==> src/rtl/edc_pkg.sv <==
// Shared types and constants for the error-correction stage that follows
// the error-location lookup.
package edc_pkg;

  localparam int DATA_W = 128;
  localparam int CNT_W  = 16;

  typedef logic [2:0] flg_t;

  localparam flg_t FLG_CLEAN  = 3'b001;
  localparam flg_t FLG_CORR   = 3'b010;
  localparam flg_t FLG_UNCORR = 3'b100;

  typedef struct packed {
    flg_t flg;
    logic flip_en;
  } cls_t;

endpackage

==> src/rtl/edc_lq_classify.sv <==
// Classifies a word from its error-location vector and syndrome flag.
// Popcount saturates at 2 and is built as an OR/AND reduction tree.
module edc_lq_classify #(
  parameter int DATA_W = edc_pkg::DATA_W
) (
  input  logic [DATA_W-1:0] lq,
  input  logic              syn_nz,
  output edc_pkg::cls_t     cls
);
  import edc_pkg::*;

  localparam int LVLS = (DATA_W > 1) ? $clog2(DATA_W) : 1;
  localparam int N    = 1 << LVLS;

  // Pairwise tree: each node carries "any bit set" and "two or more set".
  // Results overwrite low indices in place; index j is written only after
  // its children 2j and 2j+1 have been read.
  function automatic logic [1:0] sat_pop(input logic [N-1:0] v);
    logic [N-1:0] a;
    logic [N-1:0] m;
    a = v;
    m = '0;
    for (int l = 0; l < LVLS; l++) begin
      for (int j = 0; j < (N >> (l + 1)); j++) begin
        m[j] = m[2*j] | m[2*j+1] | (a[2*j] & a[2*j+1]);
        a[j] = a[2*j] | a[2*j+1];
      end
    end
    return {m[0], a[0]};
  endfunction

  logic [N-1:0] lq_pad;
  logic [1:0]   pop;
  logic         any_set;
  logic         multi_set;

  always_comb begin
    lq_pad = '0;
    lq_pad[DATA_W-1:0] = lq;
  end

  assign pop       = sat_pop(lq_pad);
  assign any_set   = pop[0];
  assign multi_set = pop[1];

  always_comb begin
    cls.flg     = FLG_UNCORR;
    cls.flip_en = 1'b0;
    if (!syn_nz && !any_set) begin
      cls.flg = FLG_CLEAN;
    end else if (syn_nz && any_set && !multi_set) begin
      cls.flg     = FLG_CORR;
      cls.flip_en = 1'b1;
    end
  end

endmodule

==> src/rtl/edc_correct_pipe.sv <==
// Two-stage valid/ready correction pipeline: stage 1 captures the word and
// location vector, stage 2 holds the corrected word and status flags.
module edc_correct_pipe #(
  parameter int DATA_W = edc_pkg::DATA_W,
  parameter int CNT_W  = edc_pkg::CNT_W
) (
  input  logic              clk,
  input  logic              rst_n,
  input  logic              in_vld,
  output logic              in_rdy,
  input  logic [DATA_W-1:0] cnc,
  input  logic [DATA_W-1:0] lq,
  input  logic              syn_nz,
  output logic              out_vld,
  input  logic              out_rdy,
  output logic [DATA_W-1:0] cec,
  output edc_pkg::flg_t     flg,
  input  logic              clr_cnt,
  output logic [CNT_W-1:0]  corr_cnt,
  output logic [CNT_W-1:0]  uncorr_cnt
);
  import edc_pkg::*;

  localparam logic [CNT_W-1:0] CNT_MAX = '1;

  logic              s1_vld;
  logic              s2_vld;
  logic              s1_adv;
  logic              s1_load;
  logic              s2_load;
  logic [DATA_W-1:0] s1_cnc;
  logic [DATA_W-1:0] s1_lq;
  logic              s1_syn;
  cls_t              s1_cls;

  // Ready depends only on downstream state and out_rdy, never on in_vld.
  assign s1_adv  = ~s2_vld | out_rdy;
  assign in_rdy  = ~s1_vld | s1_adv;
  assign s1_load = in_vld & in_rdy;
  assign s2_load = s1_vld & s1_adv;
  assign out_vld = s2_vld;

  always_ff @(posedge clk or negedge rst_n) begin
    if (!rst_n) begin
      s1_vld <= 1'b0;
      s1_cnc <= '0;
      s1_lq  <= '0;
      s1_syn <= 1'b0;
    end else begin
      if (s1_load) begin
        s1_vld <= 1'b1;
        s1_cnc <= cnc;
        s1_lq  <= lq;
        s1_syn <= syn_nz;
      end else if (s1_adv) begin
        s1_vld <= 1'b0;
      end
    end
  end

  edc_lq_classify #(
    .DATA_W (DATA_W)
  ) u_classify (
    .lq     (s1_lq),
    .syn_nz (s1_syn),
    .cls    (s1_cls)
  );

  always_ff @(posedge clk or negedge rst_n) begin
    if (!rst_n) begin
      s2_vld <= 1'b0;
      cec    <= '0;
      flg    <= '0;
    end else begin
      if (s1_adv) begin
        s2_vld <= s1_vld;
      end
      if (s2_load) begin
        cec <= s1_cls.flip_en ? (s1_cnc ^ s1_lq) : s1_cnc;
        flg <= s1_cls.flg;
      end
    end
  end

  // Events are counted when a word lands in stage 2; clear beats increment.
  always_ff @(posedge clk or negedge rst_n) begin
    if (!rst_n) begin
      corr_cnt   <= '0;
      uncorr_cnt <= '0;
    end else if (clr_cnt) begin
      corr_cnt   <= '0;
      uncorr_cnt <= '0;
    end else if (s2_load) begin
      if (s1_cls.flg == FLG_CORR && corr_cnt != CNT_MAX) begin
        corr_cnt <= corr_cnt + 1'b1;
      end
      if (s1_cls.flg == FLG_UNCORR && uncorr_cnt != CNT_MAX) begin
        uncorr_cnt <= uncorr_cnt + 1'b1;
      end
    end
  end

endmodule

==> config.mk <==
export PLATFORM = ihp-sg13g2
export DESIGN_NAME = edc_correct_pipe
export DESIGN_NICKNAME = d
export VERILOG_FILES = /design/src/rtl/edc_pkg.sv /design/src/rtl/edc_lq_classify.sv /design/src/rtl/edc_correct_pipe.sv
export SDC_FILE = /design/constraint.sdc
export NUM_CORES = 1
export LEC_CHECK = 0
export BUFFER_PORTS_ARGS = -buffer_cell sg13g2_buf_2
export CAP_MARGIN = 0
export CORE_UTILIZATION = 29
export CTS_CLUSTER_DIAMETER = 60
export DETAILED_ROUTE_END_ITERATION = 12
export HOLD_SLACK_MARGIN = 0.1
export PLACE_DENSITY = 0.5
export SKIP_CTS_REPAIR_TIMING = 1
export SYNTH_ARGS = -nofsm -noshare
export SYNTH_HDL_FRONTEND = slang
export SYNTH_SLANG_ARGS = --single-unit
export TNS_END_PERCENT = 1
==> constraint.sdc <==
create_clock -name clk -period 4.6 [get_ports clk]
set_input_delay 0.46 -clock clk [delete_from_list [all_inputs] [get_ports clk]]
set_output_delay 0.46 -clock clk [all_outputs]
set_load 0.005 [all_outputs]
==> summary.txt, run 1 <==
Status
  • Status: complete, but fails checks
  • Failing checks: max-fanout violations

Synthesis
  • Cell with the most instances after synthesis: dfrbpq_1
  • Sequential fraction of the synthesis area: 0.5215
  • Syn. warnings: 1
  • Avg Cell Area, Syn: between 15 and 20 µm²
  • Post-synth top flop: dfrbpq_1
  • Synth area leaders: dfrbpq_1 52%, mux2_1 13%, nand3_1 6.2%
  • Post-synth net total: between 2000 and 2500
  • Synth top area share: 0.5215
  • Unique masters post-synth: 32
  • Synthesized instance count: 2107
  • Commonest cells post-synth: 422 x dfrbpq_1, 280 x mux2_1, 272 x nand3_1
  • FF+latch count, synth: 422
  • Yosys top cell by area: dfrbpq_1
  • Synth Cell Area: about 0.040 mm²

STA
  • Worst slew pin tran: 0.6272 ns
  • Final worst slack: between 1.5 and 2 ns
  • Minimum clock period: 2.887 ns
  • Final worst path period share: 0.6276
  • Max Freq: 0.3464 GHz
  • Post-Route Skew: 0.01986 ns
  • TNS Setup: 0 ns
  • # setup viols final: 0
  • RSZ-0062 raised after global routing: no
  • Pins over their fanout limit: 1
  • WHS: 0.2836 ns
  • Slew HR: 0.7499
  • Final hold vios: 0
  • Pins Over Slew Limit: 0

Worst setup path
  • Crit-path cells: nor4_2 -> nand4_1 -> nor4_2 -> nand2b_2 -> a221oi_1 -> nand3_1 -> buf_1 -> buf_4 -> buf_1 -> nand4_1 -> mux2_1
  • FF-to-FF path depth: 11
  • Crit path arrival time: 3.11 ns
  • Slowest cell delay on critical path: 0.56 ns
  • Critical path's slowest cell: nand3_1
  • Reg-to-reg endpoint: uncorr_cnt[3]$_DFFE_PN0P_
  • Crit. End Element: flip-flop
  • CP startpoint kind: flip-flop
  • Worst path required time: 4.83 ns
  • Crit path kind: reg2reg
  • CP max FO: 8
  • Reg-to-reg slack, setup: ~1.7 ns
  • CP bufs+invs: 3
  • Reg2reg start: s1_lq[12]$_DFFE_PN0P_
  • CP delay by family, top: simple AND/OR/NAND/NOR gates

Final layout
  • Share of layout cells above drive strength 1: 0.2269
  • Non-filler cells, final: between 2000 and 3000
  • Antenna cells: 0
  • Design area: 0.04711 mm²
  • Fin nets: 2859
  • P&R area growth vs syn: 18.84%
  • Final core occ: 0.3481
  • Filler cells: 8558

Min path
  • Hold Startpoint: flg[1]$_DFFE_PN0P_
  • Hold Crit Class: reg2reg
  • Worst Hold End: flg[1]$_DFFE_PN0P_
  • Hold path cells: 2

Placement
  • Routability cong.: 0.5611
  • Cells after DPL: 2512
  • Port Buffers: about 430
  • Place WS: 1.703 ns
  • DP Area: 0.04215 mm²
  • Dpl hpwl: about 95 mm

Global route
  • Initial antenna violation count: 0
  • Overflow after GRT: 0
  • Gr usage total: 0.08896
  • First-pass GRT wire length: 160.3 mm
  • Vias in the first global route: 18330
  • Largest net degree at the start of global routing: 17

Drt
  • WL final: 114.6 mm
  • DR WL/cell: 43.35 µm
  • Post-route DRC: 0
  • Vias per inst: 6.774
  • Antenna Nets Post-Route: 0
  • Initial DRC count: 1229
  • Via Count: 17910
  • 1st-pass router iterations: 5

Clocking
  • Clk root buf: buf_16
  • CTS Buf Count: 83
  • Worst skew pair latency: 0.35 ns
  • CTS sink cnt: 422
  • Number of H-tree levels: 4
  • CTS tree: done
  • Worst-path clk slew: ~0.02 ns
  • Clk buf depth: 3

Floorplan
  • Core Rows: 97
  • Die width: 404.7 µm
  • Core Area: around 0.14 mm²
  • I/O pins: 427
  • Tap Count: 0
  • Die Height: 404.7 µm
  • Full die area: 0.1638 mm²
  • Initial Utilization: 0.2929

Flow run
  • Max Cap Viol: 0

Power
  • Pwr dens: 258.2 mW/mm²
  • Maximum VDD drop: 3.980 mV
  • Tot Pwr: 12.17 mW
  • Pleak: 5838 nW
==> cell families after synthesis <==
kind of cell           count (synthesis)  synth area share
buffers and inverters                413            0.1001
AOI/OAI and AO/OA                    221           0.05301
muxes                                280            0.1282
DFF                                  422            0.5215
and+or+nand+nor                      771            0.1972
==> cell usage in the layout (no fill, tap or decap), drive strengths merged, types with 43 or more instances in the layout <==
master  Yosys  final
buf       278    792
dfrbpq    422    422
mux2      280    280
nand3     272    272
nand4     165    165
inv       135    158
nor3      138    138
a21oi     136    136
nor4       44     44
nor2       43     43
==> worst register-to-register path: stages (launching register included) <==
cell	delay, ns
dfrbpq_1	0.28
nor4_2	0.22
nand4_1	0.34
nor4_2	0.28
nand2b_2	0.08
a221oi_1	0.18
nand3_1	0.56
buf_1	0.30
buf_4	0.14
buf_1	0.14
nand4_1	0.10
mux2_1	0.17
==> metal layers <==
layer   GRT usage  vias up  wire [µm]
Metal5          0        -          3
Metal4   0.001226        2       3200
Metal3     0.1457      458      52180
Metal2     0.2153     8559      59220
Metal1          -     8891          -
==> worst max path at each step <==
stage	endpoint	cells past startpoint	startpoint
5_1_grt	cec[81]$_DFFE_PN0P_	11	s1_lq[119]$_DFFE_PN0P_
2_1_floorplan	corr_cnt[10]$_DFFE_PN0P_	11	s1_lq[3]$_DFFE_PN0P_
3_3_place_gp	uncorr_cnt[7]$_DFFE_PN0P_	11	s1_lq[12]$_DFFE_PN0P_
3_5_place_dp	uncorr_cnt[3]$_DFFE_PN0P_	11	s1_lq[12]$_DFFE_PN0P_
4_1_cts	cec[86]$_DFFE_PN0P_	11	s1_lq[12]$_DFFE_PN0P_
6_report	uncorr_cnt[3]$_DFFE_PN0P_	11	s1_lq[12]$_DFFE_PN0P_
==> flip-flops by register name, summed over array words and instances, names as in the netlist <==
| signal | flops |
|---|---|
| s1_vld | 1 |
| s1_cnc | 128 |
| uncorr_cnt | 16 |
| flg | 3 |
| s1_lq | 128 |
| s1_syn | 1 |
| cec | 128 |
| corr_cnt | 16 |
| out_vld | 1 |
==> power breakdown <==
| part | switching, mW | internal (mW) | total [mW] |
|---|---|---|---|
| Combinational | 0.635 | 0.626 | 1.26 |
| Sequential | 0.481 | 5.67 | 6.16 |
| Clock | 1.40 | 3.35 | 4.75 |
| Total | 2.51 | 9.65 | 12.2 |
==> cell type report <==
class                      instances  area, µm²  share of cell area
multi-input combinational       1272      15000              0.3184
inverter                         135      734.8             0.01560
clock buffer                     109       4792              0.1017
timing repair buffer             683       5743              0.1219
clock inverter                    23      168.7            0.003582
sequential                       422      20670              0.4388
Power figures use the tool's default switching activity.
==> inputs of run 2 (changes only) <==
--- a/config.mk
+++ b/config.mk
@@ -11,7 +11,7 @@
 export CTS_CLUSTER_DIAMETER = 60
 export DETAILED_ROUTE_END_ITERATION = 12
 export HOLD_SLACK_MARGIN = 0.1
-export PLACE_DENSITY = 0.5
+export PLACE_DENSITY = 0.52
 export SKIP_CTS_REPAIR_TIMING = 1
 export SYNTH_ARGS = -nofsm -noshare
 export SYNTH_HDL_FRONTEND = slang
==> constraint.sdc (replaced) <==
create_clock -name clk -period 2.4 [get_ports clk]
set_input_delay 0.24 -clock clk [delete_from_list [all_inputs] [get_ports clk]]
set_output_delay 0.24 -clock clk [all_outputs]
set_load 0.005 [all_outputs]
==> run 2 against run 1 <==
Sequential power increased by 87%. The run still ends with max-fanout violations unresolved. Wire length increased by 4.0%. Critical path depth increased by 2. Worst hold slack got worse by 0.13 ns. First-iteration DRC count increased by 12%. Non-clock buffer count increased by 406. Fmax increased by 28%. Clock-buffer cell count decreased by 1. Die area unchanged. Power increased by 95%. Global-route usage increased by 0.13 points. Utilization increased by 4.2 points.
==> summary.txt, run 2 (synthesis results as in run 1) <==
Worst setup path
  • FF-to-FF path depth: 13
  • Critical path's slowest cell: dfrbpq_1
  • Reg-to-reg endpoint: cec[24]$_DFFE_PN0P_
  • CP max FO: 8
  • CP bufs+invs: 5
  • Reg2reg start: s1_lq[60]$_DFFE_PN0P_
  • Worst path required time: 2.62 ns
  • Reg-to-reg slack, setup: 0.14 ns
  • Crit-path cells: nor4_2 -> nand4_1 -> buf_1 -> nor4_2 -> nand2b_2 -> a221oi_1 -> nand3_1 -> buf_4 -> buf_1 -> buf_1 -> buf_1 -> nand3_1 -> nand3_1
  • CP startpoint kind: flip-flop
  • Crit path kind: reg2reg
  • Most numerous cell on the critical path: buf_1
  • Stages on the worst setup path: 13
  • CP delay by family, top: simple AND/OR/NAND/NOR gates
  • Slowest cell delay on critical path: 0.28 ns
  • Crit. End Element: flip-flop
  • Crit path arrival time: 2.48 ns

Floorplan
  • Initial Utilization: 0.2929
  • I/O pins: 427
  • Core Rows: 97
  • Die width: 404.7 µm
  • Core Area: 0.1353 mm²
  • Full die area: around 0.16 mm²
  • Die Height: 404.7 µm
  • Tap Count: 0

Final layout
  • Most common cell after layout, fill and taps aside: buf_2
  • Most frequent cells in the layout: 465 x buf_2, 421 x dfrbpq_1, 346 x buf_1, 280 x mux2_1, 272 x nand3_1
  • Biggest regs: cec: 128 flops, s1_cnc: 128 flops, s1_lq: 128 flops
  • Final core occ: 0.3896
  • Antenna cells: 0
  • Share of layout cells above drive strength 1: 0.2137
  • Fin nets: 3264
  • P&R area growth vs syn: 33.02%
  • Design area: approximately 0.053 mm²

Drt
  • Initial DRC count: 1381
  • WL final: 119.2 mm
  • Via Count: roughly 20000
  • Antenna Nets Post-Route: 0
  • Vias per inst: 6.383
  • DR WL/cell: 39.08 µm
  • 1st-pass router iterations: 5
  • Post-route DRC: 0

Min path
  • Hold path cells: 2
  • Hold Startpoint: lq[100]
  • Hold Crit Class: in2reg
  • Worst Hold End: s1_lq[100]$_DFFE_PN0P_

Placement
  • DP Area: 0.04345 mm²
  • Dpl hpwl: 96.52 mm
  • Routability cong.: 0.5636
  • Place WS: 0.007163 ns
  • Port Buffers: 426

Clocking
  • CTS Buf Count: 82
  • Worst-path clk slew: 0.02 ns
  • Number of H-tree levels: 4
  • Clk root buf: buf_16
  • CTS tree: done
  • Worst skew pair latency: around 0.35 ns
  • Clk buf depth: 3
  • CTS sink cnt: approximately 420

STA
  • Post-Route Skew: 0.02712 ns
  • Pins over their fanout limit: 1
  • Worst slew pin tran: 0.3804 ns
  • Pins Over Slew Limit: 0
  • Final hold vios: 0
  • RSZ-0062 raised after global routing: yes
  • Final worst slack: 0.1422 ns
  • TNS Setup: 0 ns
  • Max Freq: 0.4429 GHz
  • Minimum clock period: 2.258 ns
  • Final worst path period share: 0.9407
  • Slew HR: 0.8483
  • # setup viols final: 0

Status
  • Failing checks: max-fanout violations
  • Status: complete, but fails checks

Flow run
  • Max Cap Viol: 0

Power
  • Pwr dens: 449.2 mW/mm²
  • Pleak: around 5600 nW
  • Maximum VDD drop: 9.220 mV

Global route
  • Gr usage total: 0.09023
  • Overflow after GRT: 0
  • First-pass GRT wire length: 163.1 mm
  • Vias in the first global route: 18980
  • Initial antenna violation count: 0
  • Largest net degree at the start of global routing: 17
[run 2: cell count changes in the layout (fill, tap and decap cells not counted), sizes merged]
| cell | before | now |
|---|---|---|
| inv | 158 | 160 |
| buf | 792 | 938 |
| dlygate4sd3 | 0 | 259 |
[run 2: per-layer routing]
metal,vias up,GRT usage,wire (µm)
Metal3,487,0.1435,51920
Metal1,9724,-,-
Metal5,-,0,2
Metal2,9261,0.2203,63600
Metal4,2,0.004545,3721
[run 2: worst max-delay path by stage]
stage                                     start                        to
final                     s1_lq[60]$_DFFE_PN0P_       cec[24]$_DFFE_PN0P_
after global routing      s1_lq[16]$_DFFE_PN0P_        cec[3]$_DFFE_PN0P_
after CTS                 s1_lq[29]$_DFFE_PN0P_        cec[3]$_DFFE_PN0P_
after detailed placement  s1_lq[29]$_DFFE_PN0P_        cec[3]$_DFFE_PN0P_
after global placement    s1_lq[29]$_DFFE_PN0P_       cec[30]$_DFFE_PN0P_
after floorplan            s1_lq[3]$_DFFE_PN0P_  corr_cnt[10]$_DFFE_PN0P_
[run 2: power breakdown]
part / switching (mW) / internal [mW]
logic: 1.58 / 1.52
clock network: 2.66 / 6.38
registers: 0.656 / 10.9
total: 4.90 / 18.8
[run 2: final cells by class]
class | instances | area (µm²)
inverters | 135 | 734.8
clock buffers | 108 | 4768
multi-input cells | 1272 | 15010
flip-flops and latches | 422 | 20680
repair buffers | 1089 | 11370
clock inverters | 25 | 166.9
fillers | 8241 | 82610
[run 2: metrics by stage]
step	total power, mW	hold slack [ns]	cells
3_3_place_gp	14.38	0.2786	2648
6_report	23.69	0.1578	3051
2_1_floorplan	12.97	0.2702	2107
5_1_grt	24.44	0.1045	3051
4_1_cts	23.49	-0.01386	2781
3_5_place_dp	14.44	0.2827	2648
==> inputs of run 3 (changes only) <==
--- a/config.mk
+++ b/config.mk
@@ -7,8 +7,8 @@
 export LEC_CHECK = 0
 export BUFFER_PORTS_ARGS = -buffer_cell sg13g2_buf_2
 export CAP_MARGIN = 0
+export CORE_MARGIN = 20
 export CORE_UTILIZATION = 29
-export CTS_CLUSTER_DIAMETER = 60
 export DETAILED_ROUTE_END_ITERATION = 12
 export HOLD_SLACK_MARGIN = 0.1
 export PLACE_DENSITY = 0.52
==> run 3 against run 2 <==
Global-route usage fell by 0.22 points. Clock skew decreased by 0.015 ns. Critical path depth is the same. Utilization decreased by 2.2 points. Worst hold slack worse by 0.0084 ns. Die area rose by 2.5%. Clock power decreased by 32%. Fmax fell by 2.2%. Cell count shrank 3.9%. The flow now finishes without violations. Design area down 5.7%. Wire length is essentially flat.
==> summary.txt, run 3 (synthesis results as in run 1) <==
Drt
  • Initial DRC count: approximately 1200
  • WL final: 119.2 mm
  • 1st-pass router iterations: 5
  • Vias per inst: 6.451
  • Post-route DRC: 0
  • Via Count: 18920
  • Antenna Nets Post-Route: 0
  • DR WL/cell: 40.67 µm

Clocking
  • CTS tree: done
  • Worst-path clk slew: ~0.030 ns
  • Number of H-tree levels: 3
  • Worst skew pair latency: 0.30 ns
  • CTS sink cnt: 422
  • Clk buf depth: 3
  • CTS Buf Count: 62
  • Clk root buf: buf_16

STA
  • Post-Route Skew: between 0.01 and 0.015 ns
  • Worst slew pin tran: about 0.57 ns
  • # setup viols final: 0
  • Final worst slack: 0.09171 ns
  • Final hold vios: 0
  • Slew HR: 0.7724
  • Pins Over Slew Limit: 0
  • TNS Setup: 0 ns
  • RSZ-0062 raised after global routing: yes
  • Final worst path period share: 0.9618
  • Max Freq: 0.4332 GHz
  • Minimum clock period: approximately 2.3 ns
  • Pins over their fanout limit: 0

Worst setup path
  • CP max FO: 8
  • Crit path arrival time: 2.47 ns
  • Crit path kind: reg2reg
  • Worst path required time: 2.56 ns
  • Crit. End Element: flip-flop
  • Slowest cell delay on critical path: 0.27 ns
  • CP startpoint kind: flip-flop
  • Crit-path cells: nor4_2 -> nand4_1 -> buf_2 -> nor4_2 -> nand2b_2 -> a221oi_1 -> nand3_1 -> buf_4 -> buf_8 -> buf_4 -> buf_2 -> nand4_1 -> a221oi_1
  • CP bufs+invs: 5
  • Critical path's slowest cell: nand4_1
  • CP delay by family, top: simple AND/OR/NAND/NOR gates

Floorplan
  • Tap Count: 0
  • Core Rows: 97
  • Full die area: 0.1679 mm²
  • Core Area: 0.1353 mm²
  • I/O pins: ~430
  • Die width: 409.7 µm
  • Die Height: 409.7 µm
  • Initial Utilization: 0.2929

Power
  • Pleak: between 5000 and 6000 nW
  • Maximum VDD drop: approximately 4.5 mV
  • Pwr dens: 416.1 mW/mm²

Global route
  • Initial antenna violation count: 0
  • Gr usage total: 0.08801
  • First-pass GRT wire length: 162.6 mm
  • Overflow after GRT: 0
  • Largest net degree at the start of global routing: 9
  • Vias in the first global route: 18570

Placement
  • Place WS: -0.4797 ns
  • Port Buffers: about 430
  • Routability cong.: between 0.5 and 0.6
  • Cells after DPL: approximately 2700
  • Dpl hpwl: 97.77 mm

Min path
  • Hold Crit Class: in2reg

Final layout
  • Most frequent cells in the layout: 460 x buf_2, 421 x dfrbpq_1, 368 x buf_1, 280 x mux2_1, 272 x nand3_1
  • Most common cell after layout, fill and taps aside: buf_2
  • Non-filler cells, final: 2932
  • Share of layout cells above drive strength 1: 0.2029
  • FF+latch area: a little over 0.02 mm²
  • Fin nets: 3192
  • Antenna cells: 0
  • Biggest regs: cec: 128 flops, s1_cnc: 128 flops, s1_lq: 128 flops
  • Multi-input combinational cell area: roughly 0.015 mm²
  • Filler cells: about 8400
  • P&R area growth vs syn: 25.45%
  • Final core occ: 0.3674

Status
  • Status: finished clean

Flow run
  • Max Cap Viol: 0
-- run 3: report_power, final --
| part | total [mW] | internal, mW | switching [mW] |
|---|---|---|---|
| logic | 3.10 | 1.48 | 1.63 |
| clock network | 6.12 | 3.94 | 2.18 |
| registers | 11.5 | 10.9 | 0.594 |
| total | 20.7 | 16.3 | 4.40 |
-- run 3: worst reg2reg max path, delay by kind of cell (launching register included) --
family / cells / stage delay (ns)
AO/OA/AOI/OAI: 2 / 0.25
buffers and inverters: 5 / 0.65
flip-flops: 1 / 0.23
AND/OR/NAND/NOR: 6 / 1.05
-- run 3: area by class of cell --
class                      count  share of cell area
timing repair buffer        1037              0.2082
clock inverter                 1           0.0001459
sequential                   422              0.4157
multi-input combinational   1272              0.3019
inverter                     135             0.01478
clock buffer                  65             0.05929
-- run 3: per-stage QoR --
| step | hold WS, ns | total power, mW | area, µm² |
|---|---|---|---|
| 3_3_place_gp | 0.2830 | 14.41 | 43650 |
| 3_5_place_dp | 0.2869 | 14.47 | 43660 |
| 4_1_cts | 0.05771 | 20.59 | 46620 |
| 2_1_floorplan | 0.2702 | 12.97 | 39640 |
| 6_report | 0.1494 | 20.69 | 49730 |
| 5_1_grt | 0.09487 | 21.40 | 49730 |
-- run 3: path summary, 6_finish.rpt --
check | from | endpoint | slack, ns | depth (start not counted)
setup / recovery | s1_lq[55]$_DFFE_PN0P_ | uncorr_cnt[14]$_DFFE_PN0P_ | 0.09 | 13
hold / removal | cnc[88] | s1_cnc[88]$_DFFE_PN0P_ | 0.15 | 2
setup reg to reg | s1_lq[55]$_DFFE_PN0P_ | uncorr_cnt[14]$_DFFE_PN0P_ | 0.09 | 13
hold reg to reg | flg[0]$_DFFE_PN0P_ | flg[0]$_DFFE_PN0P_ | 0.29 | 2
max in group asynchronous | rst_n | cec[72]$_DFFE_PN0P_ | 1.31 | 5
min in group asynchronous | rst_n | uncorr_cnt[0]$_DFFE_PN0P_ | 0.36 | 2
-- run 3: metal layers --
metal	global-route usage	routed length, µm
Metal2	0.2171	63400
Metal3	0.1397	52300
Metal4	0.002800	3515
Metal5	0	13
